### config.mk
export PLATFORM = ihp-sg13g2
export DESIGN_NAME = hazard_forward_controller_flat
export DESIGN_NICKNAME = d
export VERILOG_FILES = /design/src/rtl/hazard_forward_controller_if.sv /design/src/rtl/hazard_forward_controller.sv /design/src/flat_wrapper.sv
export SDC_FILE = /design/constraint.sdc
export NUM_CORES = 1
export LEC_CHECK = 0
export BUFFER_PORTS_ARGS = -buffer_cell sg13g2_buf_2
export CAP_MARGIN = 5
export CORE_MARGIN = 25
export CORE_UTILIZATION = 52
export CTS_BUF_LIST = sg13g2_buf_4
export DETAILED_ROUTE_END_ITERATION = 16
export PLACE_DENSITY = 0.79
export SETUP_SLACK_MARGIN = 0.15
export SYNTH_ARGS = -nofsm -noshare
export SYNTH_HDL_FRONTEND = slang
export SYNTH_SLANG_ARGS = --single-unit
### constraint.sdc
create_clock -name clk -period 1.2 [get_ports clk]
set_input_delay 0.06 -clock clk [delete_from_list [all_inputs] [get_ports clk]]
set_output_delay 0.06 -clock clk [all_outputs]
set_load 0.005 [all_outputs]
### src/rtl/hazard_forward_controller_if.sv
// ID-stage instruction fields and EX-stage control outputs exchanged with the
// hazard/forwarding controller.
interface hazard_forward_controller_if #(
  parameter int CNT_W = 16,
  parameter int REG_W = 5
);
  logic             id_valid;
  logic [REG_W-1:0] id_rs;
  logic [REG_W-1:0] id_rt;
  logic [REG_W-1:0] id_rd;
  logic             id_uses_rt;
  logic             id_RegDst;
  logic             id_RegWrite;
  logic             id_MemRead;
  logic             ex_branch_taken;

  logic             pc_write;
  logic             ifid_write;
  logic             idex_bubble;
  logic             flush;
  logic [1:0]       forward_a;
  logic [1:0]       forward_b;
  logic [CNT_W-1:0] stall_count;
  logic [CNT_W-1:0] flush_count;

  modport master (
    output id_valid, id_rs, id_rt, id_rd, id_uses_rt, id_RegDst,
           id_RegWrite, id_MemRead, ex_branch_taken,
    input  pc_write, ifid_write, idex_bubble, flush, forward_a, forward_b,
           stall_count, flush_count
  );

  modport slave (
    input  id_valid, id_rs, id_rt, id_rd, id_uses_rt, id_RegDst,
           id_RegWrite, id_MemRead, ex_branch_taken,
    output pc_write, ifid_write, idex_bubble, flush, forward_a, forward_b,
           stall_count, flush_count
  );
endinterface

### src/rtl/hazard_forward_controller.sv
// EX-stage pipeline controller: EX/MEM/WB scoreboard, ALU operand forwarding,
// load-use stall, taken-branch flush and saturating debug event counters.
module hazard_forward_controller #(
  parameter int CNT_W = 16,
  parameter int REG_W = 5
) (
  input  logic                      clk,
  input  logic                      reset,
  hazard_forward_controller_if.slave bus
);

  typedef struct packed {
    logic             valid;
    logic             regwrite;
    logic             memread;
    logic [REG_W-1:0] dest;
    logic [REG_W-1:0] rs;
    logic [REG_W-1:0] rt;
  } slot_t;

  slot_t            r_ex;
  slot_t            r_mem;
  slot_t            r_wb;
  logic [CNT_W-1:0] r_stallCount;
  logic [CNT_W-1:0] r_flushCount;

  logic             w_stall;
  logic             w_flush;
  slot_t            w_idSlot;
  logic [1:0]       w_fwdA;
  logic [1:0]       w_fwdB;
  logic             w_unused;

  // Flush wins: an ID instruction that is being squashed must not also stall.
  always_comb begin
    w_flush = 1'b0;
    w_stall = 1'b0;
    if (!reset) begin
      w_flush = r_ex.valid & bus.ex_branch_taken;
      w_stall = bus.id_valid & r_ex.valid & r_ex.memread & (r_ex.dest != '0) &
                ((r_ex.dest == bus.id_rs) |
                 (bus.id_uses_rt & (r_ex.dest == bus.id_rt))) &
                !w_flush;
    end
  end

  always_comb begin
    w_idSlot          = '0;
    w_idSlot.valid    = 1'b1;
    w_idSlot.regwrite = bus.id_RegWrite;
    w_idSlot.memread  = bus.id_MemRead;
    w_idSlot.dest     = bus.id_RegDst ? bus.id_rd : bus.id_rt;
    w_idSlot.rs       = bus.id_rs;
    w_idSlot.rt       = bus.id_rt;
  end

  // A load sitting in MEM is never a source; the stall puts it in WB first.
  always_comb begin
    w_fwdA = 2'b00;
    w_fwdB = 2'b00;
    if (!reset) begin
      if (r_mem.valid & r_mem.regwrite & !r_mem.memread &
          (r_mem.dest != '0) & (r_mem.dest == r_ex.rs))
        w_fwdA = 2'b10;
      else if (r_wb.valid & r_wb.regwrite & (r_wb.dest != '0) &
               (r_wb.dest == r_ex.rs))
        w_fwdA = 2'b01;

      if (r_ex.valid) begin
        if (r_mem.valid & r_mem.regwrite & !r_mem.memread &
            (r_mem.dest != '0) & (r_mem.dest == r_ex.rt))
          w_fwdB = 2'b10;
        else if (r_wb.valid & r_wb.regwrite & (r_wb.dest != '0) &
                 (r_wb.dest == r_ex.rt))
          w_fwdB = 2'b01;
      end
    end
  end

  always_comb begin
    bus.pc_write    = 1'b1;
    bus.ifid_write  = 1'b1;
    bus.idex_bubble = 1'b0;
    bus.flush       = 1'b0;
    if (w_flush) begin
      bus.idex_bubble = 1'b1;
      bus.flush       = 1'b1;
    end else if (w_stall) begin
      bus.pc_write    = 1'b0;
      bus.ifid_write  = 1'b0;
      bus.idex_bubble = 1'b1;
    end
  end

  assign bus.forward_a   = w_fwdA;
  assign bus.forward_b   = w_fwdB;
  assign bus.stall_count = r_stallCount;
  assign bus.flush_count = r_flushCount;

  always_ff @(posedge clk) begin
    if (reset) begin
      r_ex         <= '0;
      r_mem        <= '0;
      r_wb         <= '0;
      r_stallCount <= '0;
      r_flushCount <= '0;
    end else begin
      r_wb  <= r_mem;
      r_mem <= r_ex;
      r_ex  <= (bus.id_valid & !w_stall & !w_flush) ? w_idSlot : '0;
      if (w_stall && (r_stallCount != {CNT_W{1'b1}}))
        r_stallCount <= r_stallCount + CNT_W'(1);
      if (w_flush && (r_flushCount != {CNT_W{1'b1}}))
        r_flushCount <= r_flushCount + CNT_W'(1);
    end
  end

  // Slot fields kept for debug visibility but not consumed by the decode.
  assign w_unused = ^{r_mem.rs, r_mem.rt, r_wb.memread, r_wb.rs, r_wb.rt};

endmodule

### src/flat_wrapper.sv
// flat-port wrapper written by rule: the top's interface ports become plain ports
module hazard_forward_controller_flat 
#(
  parameter int CNT_W = 16,
  parameter int REG_W = 5
)
  (clk, reset, bus_id_valid, bus_id_rs, bus_id_rt, bus_id_rd, bus_id_uses_rt, bus_id_RegDst, bus_id_RegWrite, bus_id_MemRead, bus_ex_branch_taken, bus_pc_write, bus_ifid_write, bus_idex_bubble, bus_flush, bus_forward_a, bus_forward_b, bus_stall_count, bus_flush_count);
  hazard_forward_controller_if #(.CNT_W(CNT_W), .REG_W(REG_W)) bus_i ();
  input  logic clk;
  input  logic reset;
  input wire logic [$bits(bus_i.id_valid)-1:0] bus_id_valid;
  input wire logic [$bits(bus_i.id_rs)-1:0] bus_id_rs;
  input wire logic [$bits(bus_i.id_rt)-1:0] bus_id_rt;
  input wire logic [$bits(bus_i.id_rd)-1:0] bus_id_rd;
  input wire logic [$bits(bus_i.id_uses_rt)-1:0] bus_id_uses_rt;
  input wire logic [$bits(bus_i.id_RegDst)-1:0] bus_id_RegDst;
  input wire logic [$bits(bus_i.id_RegWrite)-1:0] bus_id_RegWrite;
  input wire logic [$bits(bus_i.id_MemRead)-1:0] bus_id_MemRead;
  input wire logic [$bits(bus_i.ex_branch_taken)-1:0] bus_ex_branch_taken;
  output wire logic [$bits(bus_i.pc_write)-1:0] bus_pc_write;
  output wire logic [$bits(bus_i.ifid_write)-1:0] bus_ifid_write;
  output wire logic [$bits(bus_i.idex_bubble)-1:0] bus_idex_bubble;
  output wire logic [$bits(bus_i.flush)-1:0] bus_flush;
  output wire logic [$bits(bus_i.forward_a)-1:0] bus_forward_a;
  output wire logic [$bits(bus_i.forward_b)-1:0] bus_forward_b;
  output wire logic [$bits(bus_i.stall_count)-1:0] bus_stall_count;
  output wire logic [$bits(bus_i.flush_count)-1:0] bus_flush_count;
  assign bus_i.id_valid = bus_id_valid;
  assign bus_i.id_rs = bus_id_rs;
  assign bus_i.id_rt = bus_id_rt;
  assign bus_i.id_rd = bus_id_rd;
  assign bus_i.id_uses_rt = bus_id_uses_rt;
  assign bus_i.id_RegDst = bus_id_RegDst;
  assign bus_i.id_RegWrite = bus_id_RegWrite;
  assign bus_i.id_MemRead = bus_id_MemRead;
  assign bus_i.ex_branch_taken = bus_ex_branch_taken;
  assign bus_pc_write = bus_i.pc_write;
  assign bus_ifid_write = bus_i.ifid_write;
  assign bus_idex_bubble = bus_i.idex_bubble;
  assign bus_flush = bus_i.flush;
  assign bus_forward_a = bus_i.forward_a;
  assign bus_forward_b = bus_i.forward_b;
  assign bus_stall_count = bus_i.stall_count;
  assign bus_flush_count = bus_i.flush_count;
  hazard_forward_controller #(.CNT_W(CNT_W), .REG_W(REG_W)) u_core (.clk(clk), .reset(reset), .bus(bus_i));
endmodule
==> flow_metrics.tcl, run 1 <==
set metrics [dict create \
    status "finished with violations" \
    violations "max-fanout violations, negative setup slack" \
    ir_drop_v 0.006067 \
    syn2layout_area_growth_pct 49.49 \
    synth_cell_types 33 \
    vias_per_cell 5.439 \
    coreArea_mm2 0.01148 \
    maxSlewHeadroom 0.9100 \
    post-route-min-period_ps 1477 \
    syn_area_per_cell_um2 16.98 \
    cp.arrival_ps 1640 \
    first_pass_iters 5 \
    cp_data_required_time_ps 1360 \
    cts_tree "built" \
    cts_max_level 4 \
    antenna_found_initial 0 \
    fin_skew_ps 6.124 \
    p_sw_mw 0.7238 \
    grt_max_degree 17 \
    metal4_length_um 900 \
    cts_buffers 17 \
    hpwl_mm 9.581 \
    power_frac_comb 0.072 \
    startpoint "u_core.r_ex[14]" \
    dpl-instance-area_mm2 0.007601 \
    drive_gt1_frac 0.3030 \
    critPathMaxFanout 2 \
    setup_viol 39 \
    grt_usage 0.07738 \
    topRoutingLayerUsed "Metal5" \
    syn-cell-area_mm2 0.006182 \
    cts_buffer_depth 2 \
    drv_fanout 1 \
    fp.dieW_um 159.0 \
    row_count 28 \
    fmax_mhz 677.1 \
    drc_errors 0 \
    clockRootBuffer "buf_4" \
    dieArea_mm2 0.02529 \
    ys_seq_area_frac 0.5151 \
    instances_no_fill 627 \
    wl_mm 14.90 \
    rrSetupSlack_ps -280 \
    cp-end-kind "register" \
    portBuffers 62 \
    path_class "reg -> reg" \
    dp.cells 523 \
    tap_cells 0 \
    p_leak_nw 214.4 \
    cap_violations 0 \
    power.density_mw_per_mm2 477.4 \
    grt_overflow_total 0 \
    swShare 0.1641 \
    clock_latency_ps 280 \
    ant_nets 0 \
    p_seq_frac 0.678 \
    cp-start-kind "register" \
    ys_ff_latch 65 \
    grt_pass1_vias 3267 \
    avgRoutedWirePerCell_um 23.76 \
    drv_slew 0 \
    clkTransAtPathRegs_ps 40 \
    timing.rr.start "u_core.r_ex[14]" \
    clkPwrFrac 0.250 \
    drt_iter0_drc 272 \
    postSynthCellCount 364 \
    cts.sinks 65 \
    ys.flop_type "dfrbpq_1" \
    p_int_mw 3.688 \
    tightestPinTransition_ps 225.7 \
    boundaryPins 63 \
    yosys_warnings 1 \
    die_y_um 159.0 \
    r2r_end "u_core.bus.stall_count[13]" \
    grt_pass1_wl_mm 22.31 \
    rsz0062_at_grt "true" \
    setup_ws_ps -277.0 \
    crit_path_end "u_core.bus.stall_count[13]" \
    diodes 0 \
    wl_metal3_mm 5.240 \
    worstRegToRegCells 13 \
    mostFrequentLayoutCells "77 x buf_1, 73 x buf_2, 65 x tiehi" \
    vias 3410 \
    final_common_cell "buf_1" \
    stdcell_area_mm2 0.009241 \
    start_util 0.5384 \
    hp-class "in -> reg" \
    min_period_over_period 1.231 \
    hold_violations 0 \
    metal2_length_mm 8.738 \
    layout.nets 637 \
    gp_congestion 0.4992 \
]
==> Yosys cell counts, types with 7 or more instances <==
library cell,n,area [µm²]
o21ai_1,8,72.58
xor2_1,22,319.3
mux2_1,14,254.0
nor2b_1,25,226.8
nand3_1,9,81.65
nor2_1,39,283.0
xnor2_1,15,217.7
inv_1,31,168.7
nand4_1,10,108.9
a21oi_1,14,127.0
or3_1,7,88.91
dfrbpq_1,65,3184
nor3_1,29,263.1
nor4_1,19,206.8
nand2_1,13,94.35
buf_1,11,79.83
==> stage by stage <==
step | utilization | setup slack, ps | hold WS (ps) | total power [mW] | setup TNS, ps
6_report | 0.8048 | -277.0 | 33.82 | 4.412 | -7335
5_1_grt | 0.8048 | -382.9 | 14.89 | 4.547 | -10850
4_1_cts | 0.7742 | -220.7 | 20.53 | 4.377 | -5192
3_5_place_dp | 0.6620 | -151.5 | 225.4 | 3.233 | -1114
3_3_place_gp | 0.6620 | -55.21 | 228.6 | 3.226 | -399.6
2_1_floorplan | - | 70.19 | 147.6 | 3.159 | 0
==> power by group through the flow <==
stage | clock network [mW] | registers (mW) | logic (mW)
5_1_grt | 1.21 | 2.99 | 0.345
2_1_floorplan | 0 | 3.02 | 0.138
6_report | 1.10 | 2.99 | 0.317
3_5_place_dp | 0 | 3.03 | 0.208
4_1_cts | 1.10 | 2.99 | 0.287
3_3_place_gp | 0 | 3.02 | 0.202
==> critical path: stages (launching register included) <==
cell and delay, ps:
dfrbpq_2 200, buf_8 70, buf_1 60, buf_2 80
nor4_2 40, nand2b_1 70, buf_1 80, buf_1 70
buf_1 70, buf_2 80, nand4_1 140, buf_1 110
nor3_2 100, mux2_1 190
==> sequential cells by signal (all words and copies together), names as in the netlist <==
register                count
u_core.r_ex                18
u_core.bus.flush_count     16
u_core.bus.stall_count     16
u_core.r_mem                8
u_core.r_wb                 7
==> cell families after synthesis <==
| family | count (synthesis) | share of synthesized area |
|---|---|---|
| flops | 65 | 0.5151 |
| buf+inv | 50 | 0.05606 |
| xor+xnor | 37 | 0.08688 |
| other cells | 1 | 0.001174 |
| compound gates | 26 | 0.04079 |
| mux | 14 | 0.04109 |
| simple gates | 171 | 0.2589 |
==> worst min path at each step <==
| stage | startpoint | to | slack (ps) | depth (start not counted) |
|---|---|---|---|---|
| 4_1_cts | reset | u_core.r_wb[17] | 20 | 3 |
| 3_5_place_dp | bus_id_RegWrite | u_core.r_ex[16] | 230 | 3 |
| 3_3_place_gp | bus_id_RegWrite | u_core.r_ex[16] | 230 | 3 |
| 2_1_floorplan | bus_id_rs[0] | u_core.r_ex[5] | 150 | 2 |
| 6_report | reset | u_core.r_wb[17] | 30 | 3 |
| 5_1_grt | reset | u_core.bus.flush_count[0] | 10 | 3 |
==> repair_timing <==
item,CTS,global route
hold buffers,19,0
setup buffers,34,19
endpoints found under the hold margin,17,0
pin swaps,32,22
endpoints found under the setup margin,52,57
gates resized for setup,58,30
==> per-layer routing <==
metal,track usage,vias up
Metal5,0,-
Metal4,0.006121,3
Metal3,0.09737,125
Metal2,0.2212,1552
Metal1,-,1730
==> final cells by class <==
type | instances | area, µm²
clock buffers | 17 | 246.8
flip-flops and latches | 65 | 3226
clock inverters | 15 | 81.65
tie cells | 65 | 471.7
fillers | 420 | 2241
multi-input cells | 248 | 3052
repair buffers | 186 | 1992
inverters | 31 | 170.6
(Power assumes the default switching activity.)
==> run 2, diff against run 1 <==
==> constraint.sdc (replaced) <==
create_clock -name clk -period 1.2 [get_ports clk]
set_input_delay 0.06 -clock clk [delete_from_list [all_inputs] [get_ports clk]]
set_output_delay 0.06 -clock clk [all_outputs]
set_load 0.1 [all_outputs]
==> run 2 against run 1 <==
First-iteration DRC count up 6.3%. Die area unchanged. The run still ends with max-fanout violations, negative setup slack unresolved. Maximum frequency down 6.6%. Sequential power about the same.
==> flow_metrics.tcl, run 2 (synthesis results as in run 1) <==
set metrics [dict create \
    syn2layout_area_growth_pct 50.04 \
    violations "max-fanout violations, negative setup slack" \
    mostFrequentLayoutCells "65 x tiehi, 63 x buf_2, 62 x buf_1" \
    hold_violations 0 \
    antenna_found_initial 0 \
    maxSlewHeadroom 0.8998 \
    instances_no_fill 608 \
    r2r_end "u_core.r_ex[6]" \
    cts_buffer_depth 2 \
    wl_metal3_mm 5.506 \
    grt_max_degree 17 \
    path_class "reg -> reg" \
    grt_usage 0.07642 \
    min_path_cells 3 \
    fp.dieW_um 159.0 \
    first_pass_iters 4 \
    rsz0062_at_grt "true" \
    portBuffers 62 \
    clockRootBuffer "buf_4" \
    avgRoutedWirePerCell_um 24.94 \
    diodes 0 \
    fin_skew_ps 5.717 \
    drv_fanout 1 \
    grt_pass1_vias 3355 \
    cp-end-kind "register" \
    slowest_delay_ps 210 \
    coreArea_mm2 0.01148 \
    layout.nets 618 \
    boundaryPins 63 \
    start_util 0.5384 \
    final_common_cell "tiehi" \
    grt_overflow_total 0 \
    post-route-min-period_ps 1582 \
    power_mw 4.427 \
    tap_cells 0 \
    cp.arrival_ps 1720 \
    metal2_length_mm 8.553 \
    grt_pass1_wl_mm 22.33 \
    regMostFlops "u_core.r_ex" \
    rrSetupSlack_ps -380 \
    p_leak_nw 218.9 \
    cp_slowest_cell "dfrbpq_2" \
    status "finished with violations" \
    worstRegToRegCells 13 \
    vias 3349 \
    path_cells "buf_1 > buf_1 > nor4_1 > nand2b_1 > nand2_2 > o21ai_1 > buf_2 > buf_8 > buf_1 > buf_8 > buf_8 > buf_16 > nor3_2" \
    clkTransAtPathRegs_ps 40 \
    hp-start "reset" \
    setup_ws_ps -381.6 \
    hold_end "u_core.r_mem[17]" \
    topRoutingLayerUsed "Metal5" \
    dp.cells 516 \
    vias_per_cell 5.508 \
    timing.rr.start "u_core.r_ex[14]" \
    cp-start-kind "register" \
    metal4_length_mm 1.083 \
    die_y_um 159.0 \
    min_period_over_period 1.318 \
    ir_drop_v 0.007286 \
    cap_violations 0 \
    cp_data_required_time_ps 1340 \
    dieArea_mm2 0.02529 \
    hp-class "in -> reg" \
    tightestPinTransition_ps 251.2 \
    wl_mm 15.16 \
    startpoint "u_core.r_ex[14]" \
    critPathMaxFanout 7 \
    drt_iter0_drc 289 \
    row_count 28 \
    setup_viol 39 \
    drc_errors 0 \
    clock_latency_ps 280 \
    ant_nets 0 \
    cts_tree "built" \
    cts.sinks 65 \
    gp_congestion 0.4945 \
    drive_gt1_frac 0.3487 \
    cts_max_level 4 \
    hpwl_mm 9.589 \
    drv_slew 0 \
    power.density_mw_per_mm2 477.3 \
    largest_reg_flops 18 \
    fmax_mhz 632.3 \
    cts_buffers 17 \
]
==> run 2: stage by stage <==
| stage | worst slack [ps] | instance area [µm²] | hold WS (ps) | utilization | TNS, ps |
|---|---|---|---|---|---|
| floorplan | -105.8 | 6985 | 147.6 | - | -997.8 |
| global placement | -1.409 | 7795 | 220.3 | 0.6789 | -1.409 |
| detailed placement | -80.97 | 7795 | 227.1 | 0.6789 | -1076 |
| CTS | -258.7 | 8958 | 1.999 | 0.7802 | -3983 |
| global route | -463.5 | 9275 | 60.80 | 0.8078 | -13000 |
| finish | -381.6 | 9275 | 78.87 | 0.8078 | -9474 |
==> run 2: worst max-delay path by stage <==
| stage | slack (ps) | cells past startpoint | endpoint |
|---|---|---|---|
| floorplan | -110 | 6 | u_core.bus.flush_count[13] |
| global placement | -1 | 7 | u_core.bus.stall_count[5] |
| global route | -460 | 13 | u_core.r_ex[6] |
| finish | -380 | 13 | u_core.r_ex[6] |
| CTS | -260 | 9 | bus_idex_bubble |
| detailed placement | -80 | 7 | u_core.bus.stall_count[7] |
==> run 2: area by class of cell <==
cell class                 instances  area (µm²)
multi-input combinational        248        3066
sequential                        65        3266
inverter                          31       181.4
clock buffer                      17       246.8
timing repair buffer             167        1961
tie                               65       471.7
fill                             396        2206
clock inverter                    15       81.65
==> run 2: timing repair <==
action	in CTS	in global routing
resized for setup	62	25
endpoints found under the hold margin	16	1
setup buffers	25	16
setup endpoints to repair	53	58
pin swaps	33	26
hold buffers	18	1
==> run 2: metal layers <==
layer   vias up  track usage
Metal1     1683            -
Metal2     1528       0.2081
Metal3      135       0.1023
Metal4        3     0.008569
Metal5        -            0
==> run 2: power by group <==
group / total (mW) / internal, mW / switching [mW]
clock network: 1.11 / 0.553 / 0.554
logic: 0.321 / 0.151 / 0.170
registers: 3.00 / 2.98 / 0.0208
==> run 2: critical path: cells and delay by family, from the launching register on <==
kind,cells,cell delay (ps)
compound gates,1,70
flops,1,210
simple gates,4,500
buf+inv,8,640
==> run 3, diff against run 2 <==
- CAP_MARGIN: 5 -> unset
- CTS_CLUSTER_SIZE: unset -> 6
- GPL_TIMING_DRIVEN: unset -> 0
==> run 3 against run 2 <==
The run still ends with max-fanout violations, negative setup slack unresolved. Sequential cell count did not move. Clock skew rose by 3.2 ps. Count of clock-buffer cells in the layout unchanged. Maximum frequency fell by 11%. Highest routed layer unchanged.
==> flow_metrics.tcl, run 3 (synthesis results as in run 1) <==
set metrics [dict create \
    min_path_cells 4 \
    vias 3724 \
    hp-class "in -> reg" \
    row_count 28 \
    path_class "reg -> reg" \
    clock_latency_ps 290 \
    hpwl_mm 9.970 \
    critPathMaxFanout 7 \
    dp.cells 504 \
    n_fill_cell 338 \
    path_depth 14 \
    rrSetupSlack_ps -580 \
    dp_slack_ps -829.9 \
    cp-end-kind "register" \
    diodes 0 \
    path_cells "buf_2 > xor2_1 > nor2_1 > a22oi_1 > buf_4 > buf_16 > o21ai_1 > buf_4 > buf_16 > buf_16 > buf_16 > buf_1 > buf_16 > nor3_1" \
    cp_slowest_cell "dfrbpq_2" \
    die_y_um 159.0 \
    regMostFlops "u_core.r_ex" \
    whs_ps 57.52 \
    slowest_delay_ps 200 \
    grt_usage 0.08643 \
    critPathMostFrequentCell "buf_16" \
    stdcell_area_mm2 0.009712 \
    cap_violations 0 \
    antenna_found_initial 0 \
    hold_violations 0 \
    mostFrequentLayoutCells "66 x buf_1, 65 x tiehi, 59 x buf_2" \
    first_pass_iters 5 \
    cp_data_required_time_ps 1340 \
    clockRootBuffer "buf_4" \
    p_leak_nw 211.6 \
    gp_congestion 0.4919 \
    cp.arrival_ps 1920 \
    power_mw 4.567 \
    min_period_over_period 1.480 \
    cts_buffers 17 \
    instances_no_fill 618 \
    largest_reg_flops 18 \
    clkTransAtPathRegs_ps 50 \
    grt_overflow_total 0 \
    cts_max_level 4 \
    coreArea_mm2 0.01148 \
    status "finished with violations" \
    crit_family "buffers and inverters" \
    tightestPinTransition_ps 241.7 \
    wl_mm 18.61 \
    tap_cells 0 \
    fmax_mhz 563.2 \
    drv_fanout 1 \
    syn2layout_area_growth_pct 57.12 \
    grt_max_degree 17 \
    maxSlewHeadroom 0.9036 \
    boundaryPins 63 \
    vias_per_cell 6.026 \
    cp-start-kind "register" \
    cts_tree "built" \
    layout.nets 628 \
    post-route-min-period_ps 1776 \
    utilization 0.8459 \
    fin_skew_ps 8.924 \
    setup_viol 44 \
    drive_gt1_frac 0.3430 \
    violations "max-fanout violations, negative setup slack" \
    start_util 0.5384 \
    drv_slew 0 \
    ir_drop_v 0.01498 \
    grt_pass1_wl_mm 24.24 \
    dpl-instance-area_mm2 0.007646 \
    power.density_mw_per_mm2 470.2 \
    timing.critical_path.buf_inv 9 \
    rsz0062_at_grt "true" \
    drt_iter0_drc 421 \
    cts_buffer_depth 2 \
    dieArea_mm2 0.02529 \
    cts.sinks 65 \
    portBuffers 60 \
    final_common_cell "buf_1" \
    fin_tns_setup_ps -13620 \
    fp.dieW_um 159.0 \
    grt_pass1_vias 3306 \
    drc_errors 0 \
    worstRegToRegCells 14 \
    ant_nets 0 \
    avgRoutedWirePerCell_um 30.11 \
    setup_ws_ps -575.6 \
]
## run 3: per-layer routing
layer   up-vias  routed length [µm]  part of all wire  global-route usage
Metal5        -                  31            0.0017                   0
Metal4        8                1782             0.096            0.004897
Metal3      252                6797              0.37              0.1075
Metal2     1752                9997              0.54              0.2506
Metal1     1712                   -                 -                   -
## run 3: power breakdown
group / internal, mW / switching [mW]
registers: 2.98 / 0.0237
logic: 0.188 / 0.196
clock network: 0.554 / 0.629
## run 3: final cells by class
cell class,count,area [µm²],share of cell area
Tie cell,65,471.7,0.04857
Clock inverter,15,81.65,0.008407
Clock buffer,17,246.8,0.02541
Multi-Input combinational cell,248,3039,0.3129
Buffer,19,312.1,0.03213
Sequential cell,65,3262,0.3359
Timing Repair Buffer,158,2112,0.2174
Inverter,31,186.9,0.01924
## run 3: worst reg2reg max path, delay by kind of cell (launching register included)
family | cells | stage delay [ps]
buffers and inverters | 9 | 880
AOI/OAI and AO/OA | 2 | 210
DFF | 1 | 200
and+or+nand+nor | 2 | 200
xor gates and xnor gates | 1 | 140
## run 3: worst paths after layout
kind / end / startpoint
worst max-delay path: u_core.r_ex[1] / u_core.r_ex[14]
worst min-delay path: u_core.r_ex[5] / bus_id_valid
worst max register to register: u_core.r_ex[1] / u_core.r_ex[14]
worst min register to register: u_core.r_mem[16] / u_core.r_ex[16]
## run 3: what timing repair did
| item | 4_1_cts | 5_1_grt |
|---|---|---|
| pin swaps | 34 | 36 |
| endpoints found under the setup margin | 58 | 58 |
| gates resized for setup | 76 | 49 |
| hold buffers | 19 | 0 |
| endpoints found under the hold margin | 19 | 0 |
| setup buffers | 37 | 26 |
